==> src/rtl/data_stack.sv <==
// Parametrised LIFO data stack with top/NOS registers, depth tracking and sticky error flags.
// Optional high-water-mark output o_hwm is built when DATA_STACK_HWM_EN is defined.
module data_stack #(
  parameter  int WIDTH = 16,
  parameter  int DEPTH = 16,
  localparam int CW    = $clog2(DEPTH + 1)
) (
  input  logic             i_clock,
  input  logic             i_reset_n,
  input  logic [2:0]       i_op,
  input  logic [WIDTH-1:0] i_data,
  input  logic             i_clr_err,
  output logic [WIDTH-1:0] o_top,
  output logic [WIDTH-1:0] o_next,
  output logic [CW-1:0]    o_depth,
  output logic             o_empty,
  output logic             o_full,
  output logic             o_ovf,
  output logic             o_unf
`ifdef DATA_STACK_HWM_EN
  ,
  output logic [CW-1:0]    o_hwm
`endif
);

  localparam int AW = (DEPTH > 4) ? $clog2(DEPTH - 2) : 1;

  typedef enum logic [2:0] {
    OP_NOP     = 3'd0,
    OP_PUSH    = 3'd1,
    OP_POP     = 3'd2,
    OP_REPLACE = 3'd3,
    OP_DUP     = 3'd4,
    OP_SWAP    = 3'd5,
    OP_OVER    = 3'd6,
    OP_CLEAR   = 3'd7
  } op_e;

  logic [WIDTH-1:0] top_q, top_d, next_q, next_d;
  logic [CW-1:0]    depth_q, depth_d;
  logic             ovf_q, ovf_d, unf_q, unf_d;
  logic [WIDTH-1:0] arr_q [0:DEPTH-3];

  logic             full_s, empty_s, lt2_s;
  logic             push_s, arr_we_s, err_ovf_s, err_unf_s;
  logic [WIDTH-1:0] push_val_s;
  logic [AW-1:0]    wr_idx_s, rd_idx_s;

  assign full_s   = (depth_q == CW'(DEPTH));
  assign empty_s  = (depth_q == {CW{1'b0}});
  assign lt2_s    = (depth_q < CW'(2));
  // NOS spills to the slot just above the current array contents; POP refills from the slot below.
  assign wr_idx_s = AW'(depth_q - CW'(2));
  assign rd_idx_s = AW'(depth_q - CW'(3));

  // Next-state decode for one stack op; illegal ops only raise a flag.
  always_comb begin
    top_d      = top_q;
    next_d     = next_q;
    depth_d    = depth_q;
    push_s     = 1'b0;
    push_val_s = i_data;
    arr_we_s   = 1'b0;
    err_ovf_s  = 1'b0;
    err_unf_s  = 1'b0;
    case (op_e'(i_op))
      OP_PUSH: begin
        if (full_s) err_ovf_s = 1'b1;
        else        push_s    = 1'b1;
      end
      OP_POP: begin
        if (empty_s) begin
          err_unf_s = 1'b1;
        end else begin
          top_d   = next_q;
          next_d  = (depth_q >= CW'(3)) ? arr_q[rd_idx_s] : {WIDTH{1'b0}};
          depth_d = depth_q - CW'(1);
        end
      end
      OP_REPLACE: begin
        if (empty_s) err_unf_s = 1'b1;
        else         top_d     = i_data;
      end
      OP_DUP: begin
        push_val_s = top_q;
        if (full_s)       err_ovf_s = 1'b1;
        else if (empty_s) err_unf_s = 1'b1;
        else              push_s    = 1'b1;
      end
      OP_SWAP: begin
        if (lt2_s) begin
          err_unf_s = 1'b1;
        end else begin
          top_d  = next_q;
          next_d = top_q;
        end
      end
      OP_OVER: begin
        push_val_s = next_q;
        if (full_s)     err_ovf_s = 1'b1;
        else if (lt2_s) err_unf_s = 1'b1;
        else            push_s    = 1'b1;
      end
      OP_CLEAR: begin
        top_d   = {WIDTH{1'b0}};
        next_d  = {WIDTH{1'b0}};
        depth_d = {CW{1'b0}};
      end
      default: begin
        top_d = top_q;
      end
    endcase
    if (push_s) begin
      arr_we_s = (depth_q >= CW'(2));
      next_d   = top_q;
      top_d    = push_val_s;
      depth_d  = depth_q + CW'(1);
    end else begin
      arr_we_s = 1'b0;
    end
    // A fresh error in the same cycle as a clear request keeps its flag set.
    ovf_d = err_ovf_s ? 1'b1 : (i_clr_err ? 1'b0 : ovf_q);
    unf_d = err_unf_s ? 1'b1 : (i_clr_err ? 1'b0 : unf_q);
  end

  // Top, NOS, depth and flag registers.
  always_ff @(posedge i_clock or negedge i_reset_n) begin
    if (!i_reset_n) begin
      top_q   <= {WIDTH{1'b0}};
      next_q  <= {WIDTH{1'b0}};
      depth_q <= {CW{1'b0}};
      ovf_q   <= 1'b0;
      unf_q   <= 1'b0;
    end else begin
      top_q   <= top_d;
      next_q  <= next_d;
      depth_q <= depth_d;
      ovf_q   <= ovf_d;
      unf_q   <= unf_d;
    end
  end

  // Deep-entry storage; unreset because entries at or above depth are never observed.
  always_ff @(posedge i_clock) begin
    if (arr_we_s) arr_q[wr_idx_s] <= next_q;
  end

`ifdef DATA_STACK_HWM_EN
  logic [CW-1:0] hwm_q, hwm_d;

  // Track the deepest depth reached since reset.
  always_comb begin
    if (depth_d > hwm_q) hwm_d = depth_d;
    else                 hwm_d = hwm_q;
  end

  // High-water-mark register.
  always_ff @(posedge i_clock or negedge i_reset_n) begin
    if (!i_reset_n) hwm_q <= {CW{1'b0}};
    else            hwm_q <= hwm_d;
  end

  assign o_hwm = hwm_q;
`endif

  assign o_top   = top_q;
  assign o_next  = next_q;
  assign o_depth = depth_q;
  assign o_empty = empty_s;
  assign o_full  = full_s;
  assign o_ovf   = ovf_q;
  assign o_unf   = unf_q;

endmodule

==> config.mk <==
export PLATFORM = asap7
export DESIGN_NAME = data_stack
export DESIGN_NICKNAME = d
export VERILOG_FILES = /design/src/rtl/data_stack.sv
export SDC_FILE = /design/constraint.sdc
export NUM_CORES = 1
export LEC_CHECK = 0
export BUFFER_PORTS_ARGS = -buffer_cell BUFx3_ASAP7_75t_R
export CAP_MARGIN = 40
export CORE_MARGIN = 1
export CORE_UTILIZATION = 60
export CORNER = TC
export CTS_CLUSTER_SIZE = 28
export DETAILED_ROUTE_END_ITERATION = 16
export PLACE_DENSITY = 0.85
export SYNTH_ARGS = -nofsm -noshare
export SYNTH_HDL_FRONTEND = slang
export SYNTH_SLANG_ARGS = --single-unit
==> constraint.sdc <==
# times in ps, capacitances in fF
create_clock -name i_clock -period 498 [get_ports i_clock]
set_clock_uncertainty 15 [all_clocks]
set_input_delay 24.9 -clock i_clock [delete_from_list [all_inputs] [get_ports i_clock]]
set_output_delay 24.9 -clock i_clock [all_outputs]
set_load 5 [all_outputs]
==> impl_metrics.toml, run 1 <==
[global_route]
grt.m2_usage_pct = 29.3
grt_pass1_vias = 12899
grtUsageTotal_pct = 12.5
grt_max_degree = 172
grt_pass1_wl_mm = 6.68
m3_usage_pct = 26.7
gr-total-overflow = 0
busiest_layer = "M2"
m4_usage_pct = 2.64

[cells_and_area]
nFillCells = 1556
final_cell_mix = "NAND2x1, DFFHQNx1, OA21x2, INVx1, AND2x2"
final_layout_size_suffix_gt1_share_pct = 40.7
layout_commonest_cell = "NAND2x1"
finalNetCount = 1658
antenna_cells = 0
layout.cells.non_filler = 1790
area_growth_pct = 7.81

[timing]
finalSetupViolCount = 0
period_minus_slack_ps = 481
hold_viol_final = 0
worst_pin_slew_ps = 186
maxSlewHeadroom_pct = 41.9
rsz0062_at_grt = "false"
finalCritPeriodShare_pct = 96.6
final_max_slew_viol_count = 0
tns_ps = 0
max_clock_freq_ghz = 2.08

[synth]
yosys.area_share.adder_pct = 0
yosysSeqAreaShare_pct = 40.3
netlist_area_um2 = 199
avgSynthCellArea_um2 = 0.129
ys_seq_elements = 263
synth-simple-area-share_pct = 21.4
ys_warn_count = 1
synth_xor_area_share_pct = 0.162
syn_inst = 1542
synth_compound_area_share_pct = 29.4
synth_comb_area_leader = "compound AO/OA/AOI/OAI gates"
synth.distinct_cells = 37

[clock_tree]
cts_tree = "done"
cts_buffer_depth = 3
cts-root-buf = "BUFx4"
clock_latency_ps = 105
cts_made_buffers = 31
path_clk_slew_ps = 17
cts-htree-levels = 1
cts.sinks = 263

[critical_path]
crit_type = "reg2reg"
reg2reg_to = "o_next[12]"
cp-start-kind = "flip-flop"
r2r_cells = 6
cp-end-kind = "flip-flop"
cp_top_family = "simple AND/OR/NAND/NOR gates"
crit_path_end = "o_next[12]"
cp_num_cells = 6
slowest_delay_ps = 91
cp-startpoint = "o_depth[1]"
timing.rr.start = "o_depth[1]"
crit_buf_inv = 0
regToRegSetupSlack_ps = 17
worstPathCellList = "AND4x2, OR4x1, NAND3x2, NAND2x2, NAND3x1, OA22x2"
cp_data_required_time_ps = 566
crit_path_max_fanout = 36
worstPathArrival_ps = 548
crit_slowest_cell = "NAND3x1"

[route]
avgRoutedWirePerCell_um = 2.39
ant_nets = 0
wl_m2_mm = 1.44
drt_first_pass_iters = 4
post-route-drc-count = 0
wl_m3_mm = 2.18
viasPerCell = 8.05
drt_iter0_markers = 404
drt_wl_total_mm = 4.28
via_count = 14402
route.m4.wl_um = 534

[job]
drv_cap = 0

[power_and_ir_drop]
p_per_area_nw_per_um2 = 15700
clockPowerShare_pct = 14.5
power_switching_mw = 1.23
swShare_pct = 36.7
seq_power_share_pct = 39.6
max-vdd-ir-drop_mv = 5.94
p_int_mw = 2.12
leakage_nw = 190
pwr-share-comb_pct = 45.9

[floorplan]
die_area_um2 = 408
die_y_um = 20.2
die_w_um = 20.2
fp-row-count = 67
initial_core_util_pct = 60.5
ioPinCount = 63
core_um2 = 328

[min_path]
hold_depth = 6
hold_path.class = "in2reg"

[placed_design]
dp.cells = 1673
gp_congestion = 0.602
portBuffers = 62
hpwl_mm = 2.79

[status]
status = "complete, no violations"
==> power groups by stage <==
| stage | registers [mW] | clock network (mW) | logic [mW] |
|---|---|---|---|
| finish | 1.33 | 0.487 | 1.54 |
| global route | 1.35 | 0.508 | 1.59 |
| CTS | 1.33 | 0.487 | 1.51 |
| detailed placement | 1.35 | 0 | 1.50 |
| global placement | 1.35 | 0 | 1.49 |
| floorplan | 1.25 | 0 | 1.37 |
==> flip-flops by register name, summed over array words and instances (netlist names) <==
| register | cells |
|---|---|
| o_ovf | 1 |
| o_next | 16 |
| o_depth | 5 |
| o_top | 16 |
| o_unf | 1 |
| arr_q | 224 |
==> worst reg2reg max path: cells and delay by family (launching register included) <==
kind	cells	stage delay (ps)
AO/OA/AOI/OAI	1	50
AND/OR/NAND/NOR	5	314
flip-flops	1	79
==> cells in the mapped netlist (all sizes together) <==
cell type / n / area, um^2
OAI22: 1 / 0.146
AOI21: 100 / 11.7
OA21: 166 / 16.9
AND3: 8 / 0.714
TIEHI: 1 / 0.0437
INV: 141 / 6.17
NAND3: 2 / 0.452
OR5: 2 / 0.233
OR3: 41 / 3.59
NOR2: 8 / 0.700
AO222: 16 / 2.80
AO21: 75 / 6.56
AND4: 11 / 1.20
AND5: 3 / 0.350
OR2: 20 / 1.75
OAI21: 16 / 1.87
OA22: 16 / 2.33
AO32: 18 / 2.10
NAND2: 253 / 22.2
OR4: 6 / 0.612
XNOR2: 2 / 0.321
DFFHQN: 224 / 65.3
DFFASRHQN: 39 / 14.8
BUF: 134 / 11.1
OA211: 114 / 13.3
AO221: 4 / 0.583
AND2: 120 / 10.6
NOR3: 1 / 0.160
==> repair_timing <==
| item | in CTS | in global routing |
|---|---|---|
| hold endpoints to repair | 60 | 10 |
| setup endpoints to repair | 0 | 0 |
| hold buffers | 53 | 10 |
| setup buffers | 0 | 0 |
| gates resized for setup | 0 | 0 |
==> logic make-up (layout without fill, tap and decap cells) <==
group,after synthesis,count (layout)
compound gates,526,526
simple gates,475,475
buf+inv,275,351
flops,263,263
xor+xnor,2,2
other cells,1,39
==> worst min path at each step <==
stage	start	endpoint	slack, ps
floorplan	i_reset_n	o_depth[0]	-11
global placement	i_reset_n	o_top[13]	30
detailed placement	i_reset_n	o_top[13]	32
CTS	i_data[3]	o_top[3]	0.04
global route	i_data[4]	o_top[4]	0.6
finish	i_data[6]	o_top[6]	5
==> per-layer routing <==
layer	vias to the layer above	part of all wire [%]
M7	-	0
M6	0	0.023
M5	2	2.8
M4	139	12
M3	1083	51
M2	7812	34
M1	5366	-
==> stage by stage <==
| stage | util, % | total power [mW] | setup slack [ps] | hold slack, ps | instance area [um^2] |
|---|---|---|---|---|---|
| after floorplan | - | 2.62 | 133 | -11.3 | 200 |
| after global placement | 61.4 | 2.83 | 41.1 | 30.4 | 202 |
| after detailed placement | 61.4 | 2.85 | 33.0 | 32.1 | 202 |
| after CTS | 64.9 | 3.33 | 26.1 | 0.0432 | 213 |
| after global routing | 65.2 | 3.45 | 7.68 | 0.642 | 214 |
| final | 65.2 | 3.36 | 17.1 | 4.99 | 214 |
==> cell type report <==
class / count / area (um^2) / area share (%)
flip-flops and latches: 263 / 80.1 / 37.4
tie cells: 39 / 1.71 / 0.797
well taps: 134 / 3.91 / 1.83
multi-input cells: 1003 / 101 / 47.3
inverters: 141 / 6.18 / 2.89
clock buffers: 51 / 7.28 / 3.40
repair buffers: 157 / 13.6 / 6.34
clock inverters: 2 / 0.146 / 0.0681
No activity file was read; power rests on OpenSTA's default activity.
==> inputs of run 2 (changes only) <==
CORE_ASPECT_RATIO = 0.7   (was not set)
==> run 2 against run 1 <==
Setup slack gained 37 ps; final cell count shrank 4.9%; register-to-register slack gained 37 ps; flip-flop and latch count is the same; utilization shrank 1.5 points; sequential power is essentially flat; non-clock buffer count shrank 36; die area grew 0.28%.
==> impl_metrics.toml, run 2 (synthesis results as in run 1) <==
[route]
drt_first_pass_iters = 4
drt_wl_total_mm = 4.25
post-route-drc-count = 0
ant_nets = 0
avgRoutedWirePerCell_um = 2.50
top_layer_used = "M5"
route.m4.wl_um = 595
drt_iter0_markers = 417
wl_m3_mm = 2.05
wl_m2_mm = 1.53
viasPerCell = 8.38
via_count = 14255

[timing]
rsz0062_at_grt = "false"
final_max_slew_viol_count = 0
maxSlewHeadroom_pct = 31.3
hold_ws_ps = 3.11
tns_ps = 0
hold_viol_final = 0
finalWorstSetupSlack_ps = 54.4
period_minus_slack_ps = 444
finalCritPeriodShare_pct = 89.1
worst_pin_slew_ps = 220
finalSetupViolCount = 0
max_clock_freq_ghz = 2.25

[power_and_ir_drop]
power_switching_mw = 1.22
swShare_pct = 36.9
max-vdd-ir-drop_mv = 7.81
p_per_area_nw_per_um2 = 15800
clockPowerShare_pct = 13.8
seq_power_share_pct = 40.0
pwr-share-comb_pct = 46.2
p_int_mw = 2.09
leakage_nw = 187

[cells_and_area]
final_layout_size_suffix_gt1_share_pct = 38.2
finalNetCount = 1605
multi_input_area_um2 = 101
largest_reg_flops = 224
top_register = "arr_q"
stdcell_area_um2 = 209
area_growth_pct = 5.30
antenna_cells = 0
layout_commonest_cell = "NAND2x1"
final_cell_mix = "NAND2x1, DFFHQNx1, OA21x2, INVx1, AND2x2"
seq_area_um2 = 80.1
nFillCells = 1582

[clock_tree]
clock_latency_ps = 85
cts_tree = "done"
path_clk_slew_ps = 19
cts.sinks = 263
cts-root-buf = "BUFx8"
cts-htree-levels = 1
cts_buffer_depth = 3
cts_made_buffers = 14
cts.repair.resized = 0

[global_route]
grt_max_degree = 79
grt_pass1_vias = 12795
grtUsageTotal_pct = 12.3
grt_pass1_wl_mm = 6.61
gr-total-overflow = 0

[critical_path]
cp_common_cell = "AND4x2"
cp_top_family = "simple AND/OR/NAND/NOR gates"
crit_buf_inv = 0
crit_slowest_cell = "AND4x2"
cp-start-kind = "flip-flop"
worstPathArrival_ps = 497
crit_type = "reg2reg"
crit_path_max_fanout = 32
slowest_delay_ps = 110
worstPathCellList = "AND4x2, OR4x1, NAND3x2, AND4x2, OA21x2"
cp-end-kind = "flip-flop"
cp_data_required_time_ps = 551

[floorplan]
die_w_um = 23.7
core_um2 = 328
initial_core_util_pct = 60.5
die_y_um = 17.2
die_area_um2 = 409
ioPinCount = 63
fp-row-count = 56

[placed_design]
gp_congestion = 0.578
postPlaceCellArea_um2 = 201
hpwl_mm = 2.91
place_ws_ps = 65.0
portBuffers = 62

[job]
drv_cap = 0

[status]
status = "complete, no violations"

[min_path]
hold_path.class = "in2reg"
==> run 2: cell count changes in the layout (fill, tap and decap cells not counted), sizes merged <==
cell	before	now
BUF	208	142
==> run 2: repair_timing <==
action,CTS,global route
setup buffers,0,0
hold endpoints to repair,58,0
setup endpoints to repair,0,0
hold buffers,26,0
==> run 2: layout make-up <==
cell class	count	area share, %
clock buffers	21	2.73
tie cells	39	0.816
flip-flops and latches	263	38.3
well taps	112	1.56
repair buffers	121	5.16
multi-input cells	1003	48.4
inverters	141	2.96
clock inverters	2	0.0697
==> run 2: power by group through the flow <==
stage	Combinational (mW)	Clock, mW	Sequential (mW)
3_5_place_dp	1.51	0	1.35
4_1_cts	1.52	0.456	1.33
6_report	1.53	0.456	1.33
5_1_grt	1.59	0.473	1.34
2_1_floorplan	1.37	0	1.25
3_3_place_gp	1.50	0	1.35
==> run 2: final timing paths <==
path | end | from | slack, ps | cells after the start
worst max-delay path | arr_q[8][2] | o_depth[0] | 54 | 5
worst min-delay path | o_depth[1] | i_op[2] | 3 | 5
worst max register to register | arr_q[8][2] | o_depth[0] | 54 | 5
worst min register to register | arr_q[7][0] | arr_q[7][0] | 36 | 1
max in group asynchronous | o_depth[2] | i_reset_n | 419 | 4
min in group asynchronous | o_next[2] | i_reset_n | 5 | 4
==> run 2: per-stage QoR <==
stage	util (%)	cells	total power, mW
2_1_floorplan	-	1580	2.62
3_3_place_gp	61.3	1653	2.84
3_5_place_dp	61.3	1653	2.86
4_1_cts	63.7	1702	3.30
5_1_grt	63.7	1702	3.40
6_report	63.7	1702	3.31
==> run 2: layer usage <==
layer  up-vias  global-route usage, %
M3        1112                   24.9
M1        5247                      -
M6           0                      0
M5           0                   1.33
M2        7794                   30.6
M4         102                   3.13
M7           -                 0.0137
==> run 2: tightest hold or removal path: stages <==
cell     delay [ps]
BUFx3            20
NAND2x1          17
AOI21x1          19
AO21x1           23
OAI22x1          12
